`config.mk`:
```
export PLATFORM = ihp-sg13g2
export DESIGN_NAME = spi_flash_responder
export DESIGN_NICKNAME = d
export VERILOG_FILES = /design/src/rtl/spi_flash_responder.sv
export SDC_FILE = /design/constraint.sdc
export NUM_CORES = 1
export LEC_CHECK = 0
export BUFFER_PORTS_ARGS = -buffer_cell sg13g2_buf_2
export CAP_MARGIN = 40
export CELL_PAD_IN_SITES_DETAIL_PLACEMENT = 0
export CELL_PAD_IN_SITES_GLOBAL_PLACEMENT = 1
export CORE_MARGIN = 22
export CORE_UTILIZATION = 48
export CTS_CLUSTER_DIAMETER = 30
export DETAILED_ROUTE_END_ITERATION = 16
export HOLD_SLACK_MARGIN = 0.02
export PLACE_DENSITY = 0.77
export SYNTH_ARGS = -nofsm -noshare
export SYNTH_HDL_FRONTEND = slang
export SYNTH_SLANG_ARGS = --single-unit
```
`constraint.sdc`:
```
create_clock -name clk -period 1.8 [get_ports clk]
set_input_delay 0 -clock clk [delete_from_list [all_inputs] [get_ports clk]]
set_output_delay 0 -clock clk [all_outputs]
set_load 0.02 [all_outputs]
```
`src/rtl/spi_flash_responder.sv`:
```
// SPI-mode-3 serial NOR flash responder: decodes READ (0x03) and JEDEC ID (0x9F),
// serving read data from a valid/ready byte port with a one-byte prefetch buffer.
module spi_flash_responder #(
  parameter int          SYNC     = 2,
  parameter logic [23:0] JEDEC_ID = 24'hEF4016
) (
  input  logic        clk,
  input  logic        reset,
  input  logic        spi_cs,
  input  logic        spi_sclk,
  input  logic        spi_mosi,
  output logic        spi_miso,
  output logic        mem_valid,
  output logic [23:0] mem_addr,
  input  logic        mem_ready,
  input  logic [7:0]  mem_rdata,
  output logic        busy,
  output logic        underrun,
  output logic [2:0]  state_dbg
);

  // Memory port: mem_valid rises with mem_addr and both hold until the cycle
  // mem_ready is sampled high; mem_valid drops the following cycle. At most one
  // request is outstanding.

  typedef enum logic [2:0] {
    ST_IDLE, ST_CMD, ST_ADDR, ST_DATA, ST_JEDEC, ST_IGNORE
  } state_t;

  logic [SYNC-1:0] cs_sr, sclk_sr, mosi_sr;
  logic            cs_s, sclk_s, mosi_s, sclk_d;
  logic            cs_low, sclk_rise, sclk_fall;

  generate
    if (SYNC == 1) begin : g_sync1
      always_ff @(posedge clk) begin
        if (reset) begin
          cs_sr   <= 1'b1;
          sclk_sr <= 1'b1;
          mosi_sr <= 1'b0;
        end else begin
          cs_sr   <= spi_cs;
          sclk_sr <= spi_sclk;
          mosi_sr <= spi_mosi;
        end
      end
    end else begin : g_syncn
      always_ff @(posedge clk) begin
        if (reset) begin
          cs_sr   <= {SYNC{1'b1}};
          sclk_sr <= {SYNC{1'b1}};
          mosi_sr <= '0;
        end else begin
          cs_sr   <= {cs_sr[SYNC-2:0], spi_cs};
          sclk_sr <= {sclk_sr[SYNC-2:0], spi_sclk};
          mosi_sr <= {mosi_sr[SYNC-2:0], spi_mosi};
        end
      end
    end
  endgenerate

  assign cs_s      = cs_sr[SYNC-1];
  assign sclk_s    = sclk_sr[SYNC-1];
  assign mosi_s    = mosi_sr[SYNC-1];
  assign cs_low    = ~cs_s;
  assign sclk_rise = cs_low & ~sclk_d & sclk_s;
  assign sclk_fall = cs_low & sclk_d & ~sclk_s;

  state_t      state_q, state_n;
  logic [4:0]  bit_cnt_q, bit_cnt_n;
  logic [22:0] in_shift_q, in_shift_n;
  logic [7:0]  out_shift_q, out_shift_n;
  logic        miso_q, miso_n;
  logic [23:0] addr_q, addr_n;
  logic        mem_valid_q, mem_valid_n;
  logic [23:0] mem_addr_q, mem_addr_n;
  logic [7:0]  buf_q, buf_n;
  logic        buf_full_q, buf_full_n;
  logic        stale_q, stale_n;
  logic        need_req_q, need_req_n;
  logic [1:0]  jedec_idx_q, jedec_idx_n;
  logic        underrun_q, underrun_n;

  logic [23:0] shift_word;
  logic [7:0]  load_byte;
  logic        mem_hit, got_byte;

  assign mem_hit  = mem_valid_q & mem_ready;
  assign got_byte = mem_hit & ~stale_q;

  always_ff @(posedge clk) begin
    if (reset) begin
      sclk_d      <= 1'b1;
      state_q     <= ST_IDLE;
      bit_cnt_q   <= '0;
      in_shift_q  <= '0;
      out_shift_q <= 8'hFF;
      miso_q      <= 1'b1;
      addr_q      <= '0;
      mem_valid_q <= 1'b0;
      mem_addr_q  <= '0;
      buf_q       <= '0;
      buf_full_q  <= 1'b0;
      stale_q     <= 1'b0;
      need_req_q  <= 1'b0;
      jedec_idx_q <= '0;
      underrun_q  <= 1'b0;
    end else begin
      sclk_d      <= sclk_s;
      state_q     <= state_n;
      bit_cnt_q   <= bit_cnt_n;
      in_shift_q  <= in_shift_n;
      out_shift_q <= out_shift_n;
      miso_q      <= miso_n;
      addr_q      <= addr_n;
      mem_valid_q <= mem_valid_n;
      mem_addr_q  <= mem_addr_n;
      buf_q       <= buf_n;
      buf_full_q  <= buf_full_n;
      stale_q     <= stale_n;
      need_req_q  <= need_req_n;
      jedec_idx_q <= jedec_idx_n;
      underrun_q  <= underrun_n;
    end
  end

  always_comb begin
    state_n     = state_q;
    bit_cnt_n   = bit_cnt_q;
    in_shift_n  = in_shift_q;
    out_shift_n = out_shift_q;
    miso_n      = miso_q;
    addr_n      = addr_q;
    mem_valid_n = mem_valid_q;
    mem_addr_n  = mem_addr_q;
    buf_n       = buf_q;
    buf_full_n  = buf_full_q;
    stale_n     = stale_q;
    need_req_n  = need_req_q;
    jedec_idx_n = jedec_idx_q;
    underrun_n  = 1'b0;
    shift_word  = {in_shift_q, mosi_s};
    load_byte   = 8'hFF;

    // A returning byte is kept unless its request was orphaned by an abort or underrun.
    if (mem_hit) begin
      mem_valid_n = 1'b0;
      stale_n     = 1'b0;
      if (!stale_q) begin
        buf_n      = mem_rdata;
        buf_full_n = 1'b1;
      end
    end

    case (state_q)
      ST_IDLE: begin
        miso_n    = 1'b1;
        bit_cnt_n = '0;
        if (cs_low) state_n = ST_CMD;
      end
      ST_CMD: begin
        if (sclk_rise) begin
          in_shift_n = shift_word[22:0];
          bit_cnt_n  = bit_cnt_q + 5'd1;
          if (bit_cnt_q == 5'd7) begin
            bit_cnt_n = '0;
            if (shift_word[7:0] == 8'h03) begin
              state_n = ST_ADDR;
            end else if (shift_word[7:0] == 8'h9F) begin
              state_n     = ST_JEDEC;
              jedec_idx_n = '0;
            end else begin
              state_n = ST_IGNORE;
            end
          end
        end
      end
      ST_ADDR: begin
        if (sclk_rise) begin
          in_shift_n = shift_word[22:0];
          bit_cnt_n  = bit_cnt_q + 5'd1;
          if (bit_cnt_q == 5'd23) begin
            state_n    = ST_DATA;
            bit_cnt_n  = '0;
            addr_n     = shift_word;
            buf_full_n = 1'b0;
            need_req_n = 1'b1;
          end
        end
      end
      ST_DATA: begin
        if (sclk_rise) bit_cnt_n = {2'b00, bit_cnt_q[2:0] + 3'd1};
        if (sclk_fall) begin
          if (bit_cnt_q[2:0] == 3'd0) begin
            if (got_byte) begin
              load_byte  = mem_rdata;
              buf_full_n = 1'b0;
            end else if (buf_full_q) begin
              load_byte  = buf_q;
              buf_full_n = 1'b0;
            end else begin
              // Byte not here in time: send 0xFF and skip it; any in-flight fetch is now stale.
              load_byte  = 8'hFF;
              underrun_n = 1'b1;
              if (mem_valid_q && !mem_hit) stale_n = 1'b1;
            end
            addr_n      = addr_q + 24'd1;
            need_req_n  = 1'b1;
            miso_n      = load_byte[7];
            out_shift_n = {load_byte[6:0], 1'b1};
          end else begin
            miso_n      = out_shift_q[7];
            out_shift_n = {out_shift_q[6:0], 1'b1};
          end
        end
      end
      ST_JEDEC: begin
        if (sclk_rise) bit_cnt_n = {2'b00, bit_cnt_q[2:0] + 3'd1};
        if (sclk_fall) begin
          if (bit_cnt_q[2:0] == 3'd0) begin
            case (jedec_idx_q)
              2'd0:    load_byte = JEDEC_ID[23:16];
              2'd1:    load_byte = JEDEC_ID[15:8];
              2'd2:    load_byte = JEDEC_ID[7:0];
              default: load_byte = 8'hFF;
            endcase
            if (jedec_idx_q != 2'd3) jedec_idx_n = jedec_idx_q + 2'd1;
            miso_n      = load_byte[7];
            out_shift_n = {load_byte[6:0], 1'b1};
          end else begin
            miso_n      = out_shift_q[7];
            out_shift_n = {out_shift_q[6:0], 1'b1};
          end
        end
      end
      ST_IGNORE: miso_n = 1'b1;
      default:   state_n = ST_IDLE;
    endcase

    // Deselect ends any transaction; an in-flight fetch completes but is discarded.
    if (!cs_low) begin
      state_n    = ST_IDLE;
      miso_n     = 1'b1;
      bit_cnt_n  = '0;
      buf_full_n = 1'b0;
      need_req_n = 1'b0;
      underrun_n = 1'b0;
      if (mem_valid_q && !mem_hit) stale_n = 1'b1;
    end

    if (need_req_n && !mem_valid_q) begin
      mem_valid_n = 1'b1;
      mem_addr_n  = addr_n;
      need_req_n  = 1'b0;
    end
  end

  assign spi_miso  = miso_q;
  assign mem_valid = mem_valid_q;
  assign mem_addr  = mem_addr_q;
  assign busy      = cs_low;
  assign underrun  = underrun_q;
  assign state_dbg = state_q;

endmodule
```
; Word level (Yosys, flattened, before mapping)
; Index checks and enable logic that the tools add are counted.
[op_classes]
n_shift = 0
reduce_logical = 26
n_eq_ne = 23
bitwise = 14
add_sub_neg = 4
muxes = 66
n_mul = 0
n_div = 0
order_cmp = 0
[op_table]
columns = cell, count
row1 = 24-bit 2-to-1 mux, 4
row2 = 8-bit 2-to-1 mux, 6
row3 = 24-bit one-hot mux with 2 select lines, 1
row4 = 1-bit 2-to-1 mux, 30
row5 = 5-bit 2-to-1 mux, 5
row6 = "24-bit by 1-bit adder with 24-bit output, second input constant", 1
row7 = 8-bit one-hot mux with 3 select lines, 1
row8 = "2-bit inequality test, second input constant", 11
row9 = 5-bit one-hot mux with 4 select lines, 1
row10 = 8-bit one-hot mux with 2 select lines, 1
row11 = 3-bit 2-to-1 mux, 5
row12 = 2-bit 2-to-1 mux, 7
row13 = 3-bit one-hot mux with 4 select lines, 1
row14 = 2-bit OR reduction, 5
row15 = "8-bit by 2-bit == test with 1-bit output, second input constant", 1
row16 = "8-bit == test, second input constant", 1
row17 = 1-bit inverter, 8
row18 = 8-bit AND reduction, 1
row19 = 1-bit AND, 6
row20 = "3-bit by 2-bit == test with 1-bit output, second input constant", 2
row21 = "3-bit == test, second input constant", 2
row22 = 3-bit logical NOT, 2
row23 = 3-bit AND reduction, 2
row24 = 2-bit nonzero test, 3
row25 = other kinds (22), 26
[word_totals]
ram_bits = 0
romBits = 0
memories = 0
latch_bits = 0
register_bits = 110
elab_cells = 151

; Longest topological paths before layout
[depth]
ltp_word = 11
depth_mapped = 11
ltp_nobuf = 6

; Least setup slack after synthesis
; OpenSTA, ideal clock, no wires.
[synth_path]
path_kind = reg-to-reg
startpoint = register bit_cnt_q[0]
endpoint = register mem_addr_q[8] (netlist: mem_addr[8])
path_stages_with_launch = 12
path_slack_ns = 0.487
t_arrival_ns = 1.186
n_path_buf = 5
cell_sequence = dfrbpq_1 > buf_8 > or3_1 > buf_4 > or4_1 > buf_4 > nor2b_2 > or3_1 > buf_8 > buf_16 > nand3_1 > a21oi_1
[synth_via]
elab_chain_len = 6
[synth_lines]
columns = element, line_no
row1 = "start, declared", 70  ; logic [4:0] bit_cnt_q, bit_cnt_n;
row2 = "start signal, assigned", 111  ; bit_cnt_q <= bit_cnt_n;
row3 = 5-bit == test / 3-bit logical NOT (equally long branches), "182, 194"
row4 = 1-bit 2-to-1 mux (on tied branches), "182, 194"
row5 = 1-bit 2-to-1 mux (on tied branches), "179, 193"
row6 = 1-bit one-hot mux with 2 select lines, 155  ; case (state_q)
row7 = 1-bit 2-to-1 mux, 241  ; if (!cs_low) begin
row8 = 1-bit logical AND, 251  ; if (need_req_n && !mem_valid_q) begin
row9 = "end signal, assigned", 117  ; mem_addr_q <= mem_addr_n;
row10 = "end, declared", 76  ; logic [23:0] mem_addr_q, mem_addr_n;
; Several ways; a longest one is shown, not always the timed one.
; A chain may end at the register's enable or synchronous reset.

; Worst setup path in the final report
[layout_path]
startpoint = register bit_cnt_q[2]
endpoint = register mem_addr_q[22] (netlist: mem_addr[22])
; Same word-level chain as after synthesis.

==> impl_results.md <==
* Outcome: finished with violations
* Failing checks: max-fanout violations
* Sequential fraction of the synthesis area at 0.482
* Placer Congestion at 0.519
* Hpwl dp at 18.6 mm
* Max-fanout violation count at 1
* Area share of the largest cell type after synthesis at 0.482
* Top_reg_cell synth: dfrbpq_1
* Sink Count at 109
* DIE HEIGHT at 196 µm
* Drt via density at 6.18
* Synth top area cells: dfrbpq_1, a21oi_1, nand2_1
* GRT Resource Usage Total at 0.0840
* Worst-Margin Slew at 438 ps
* Final Skew at 3.95 ps
* Combinational share of power at 0.028
* NetSw at 0.820 mW
* Post-DRT Antenna Nets at 0
* Tmin final at 1660 ps
* Fin nets at 919
* Number of post-CTS setup repair buffers at 0
* TNS Setup at 0 ps
* CP Capture Type: flip-flop
* Gate count after technology mapping at 704
* Remaining DRCs at 0
* Leak at 675 nW
* DR WL/cell at 26.0 µm
* Drt total wl at 23.5 mm
* Clk pwr share at 0.372
* Post-CTS sizing at 0
* Synth cell types at 36
* Post-CTS Hold Fix Bufs at 13
* Clock slew at reported path FFs at 30 ps
* CTS tree: built
* Worst hold path class: in2reg
* Rows at 40
* Ys Warns at 1
* Sequential share of power at 0.600
* # Taps at 0
* Vias in the first global route at 5567
* RSZ-0062 raised after global routing: false
* HP Start: spi_sclk
* Multi-input logic area at 4890 µm²
* Instance area at placement at 12100 µm²
* Final Hold Viols at 0
* Largest net degree at the start of global routing at 17
* Post-Syn Area at 11100 µm²
* First-pass GRT wire length at 37.0 mm
* Inserted Diodes at 0
* Internal power at 4.66 mW
* Sw Ratio at 0.150
* Iteration-0 DRC Markers at 287
* Setup-failing EPs final at 0
* GRT overflow at 0
* Layout cell share with drive strength beyond 1 at 0.0916
* Area grow syn2layout at 18.5%
* I/O Buffers at 44
* DP Cell Count at 873
* Area leader, netlist: dfrbpq_1
* CP max FO at 8
* Cell Pwr Density at 417 nW/µm²
* Max Fclk at 601 MHz
* Pre-antenna DRT Iters at 4
* Final worst path period share at 0.924
* Initial antenna violation count at 0
* Maximum VDD drop at 16.4 mV
* Leading cell types in the layout, fill and taps excluded: dfrbpq_1, tiehi, a21oi_1
* IO Pins at 45
* Headroom to the max-slew limit at 0.825
* H-tree levels at 4
* Yosys reg bits at 109
* CTS Root Cell: buf_8
* Final-layout fill cell count at 1258
* Finished Layout Cells at 906
* Worst Setup SP: bit_cnt_q[2]$_SDFFE_PP0P_
* # Max-Cap Violations at 0
* Setup crit start kind: flip-flop
* Core area at 22900 µm²
* Reg2Reg Launch Point: bit_cnt_q[2]$_SDFFE_PP0P_
* CP Class: reg2reg
* Num CTS Buffers at 17
* DIE AREA at 38400 µm²
* Cell area after layout at 13100 µm²
* CP required at 1970 ps
* Via count at 5597
* Data arrival, critical path at 1840 ps
* Register area at 5340 µm²
* Initial Utilization at 0.483
* Die Wd at 196 µm
* Worst-Skew Late Latency at 300 ps
* Max Slew Vio Count at 0
* Syn Area/Cell at 15.7 µm²
* Worst-case clock buffer depth at 2
[power groups by stage]
| stage | registers [mW] | clock network, mW | logic [mW] |
|---|---|---|---|
| floorplan | 3.31 | 0 | 0.101 |
| global placement | 3.32 | 0 | 0.134 |
| detailed placement | 3.32 | 0 | 0.135 |
| CTS | 3.29 | 2.08 | 0.153 |
| global route | 3.29 | 2.16 | 0.176 |
| finish | 3.29 | 2.04 | 0.155 |
[state kept, by name (all words and copies together), names as in the netlist, 2 cells and up]
name,flops
jedec_idx_q,2
sclk_sr,2
in_shift_q,23
cs_sr,2
state_dbg,3
mem_addr,24
mosi_sr,2
out_shift_q,7
bit_cnt_q,5
buf_q,8
addr_q,24
[cells by family after synthesis]
group	count (synthesis)	synth area share
AOI/OAI and AO/OA	194	0.172
xor gates and xnor gates	9	0.0118
buffers and inverters	85	0.0761
DFF	109	0.482
muxes	3	0.00491
other	1	0.000655
and+or+nand+nor	303	0.253
[cell type report]
type / count / share of cell area
flip-flops and latches: 109 / 0.407
multi-input cells: 509 / 0.373
repair buffers: 135 / 0.0921
tie cells: 109 / 0.0603
clock buffers: 17 / 0.0571
inverters: 24 / 0.00995
clock inverters: 3 / 0.00124
[stage by stage]
step	worst slack [ps]	utilization	hold WS (ps)	power [mW]
floorplan	487	-	90.1	3.41
global placement	217	0.530	161	3.45
detailed placement	173	0.530	164	3.45
CTS	149	0.572	202	5.52
global route	0.143	0.572	207	5.62
finish	137	0.572	226	5.48
[metal layers]
metal / up-vias / GRT usage / wire length (µm)
Metal4: 6 / 0.00498 / 1270
Metal2: 2538 / 0.223 / 12800
Metal5: - / 0 / 78
Metal1: 2855 / - / -
Metal3: 198 / 0.120 / 9420
[worst paths after layout]
kind,end,slack [ps],cells past startpoint
min,sclk_sr[0]$_SDFF_PP1_,230,3
max reg2reg,mem_addr[22]$_SDFFE_PP0P_,140,6
min reg2reg,mosi_sr[1]$_SDFF_PP0_,270,1
max,mem_addr[22]$_SDFFE_PP0P_,140,6
[worst max-delay path, cell delays in order, from the launching register on]
cell	delay, ps
dfrbpq_1	260
nand3b_1	140
or2_1	220
o21ai_1	400
nand2_1	130
a221oi_1	260
a21oi_1	120
[cell usage after synthesis (15+ instances only)]
cell type / number
nand3_1: 23
buf_1: 24
inv_1: 24
nor3_1: 17
a21oi_1: 93
nor2_1: 48
o21ai_1: 70
a221oi_1: 22
dfrbpq_1: 109
nand4_1: 20
buf_2: 17
nand2b_1: 15
nand2_1: 92
nand3b_1: 15
No activity file was read; power rests on OpenSTA's default activity.
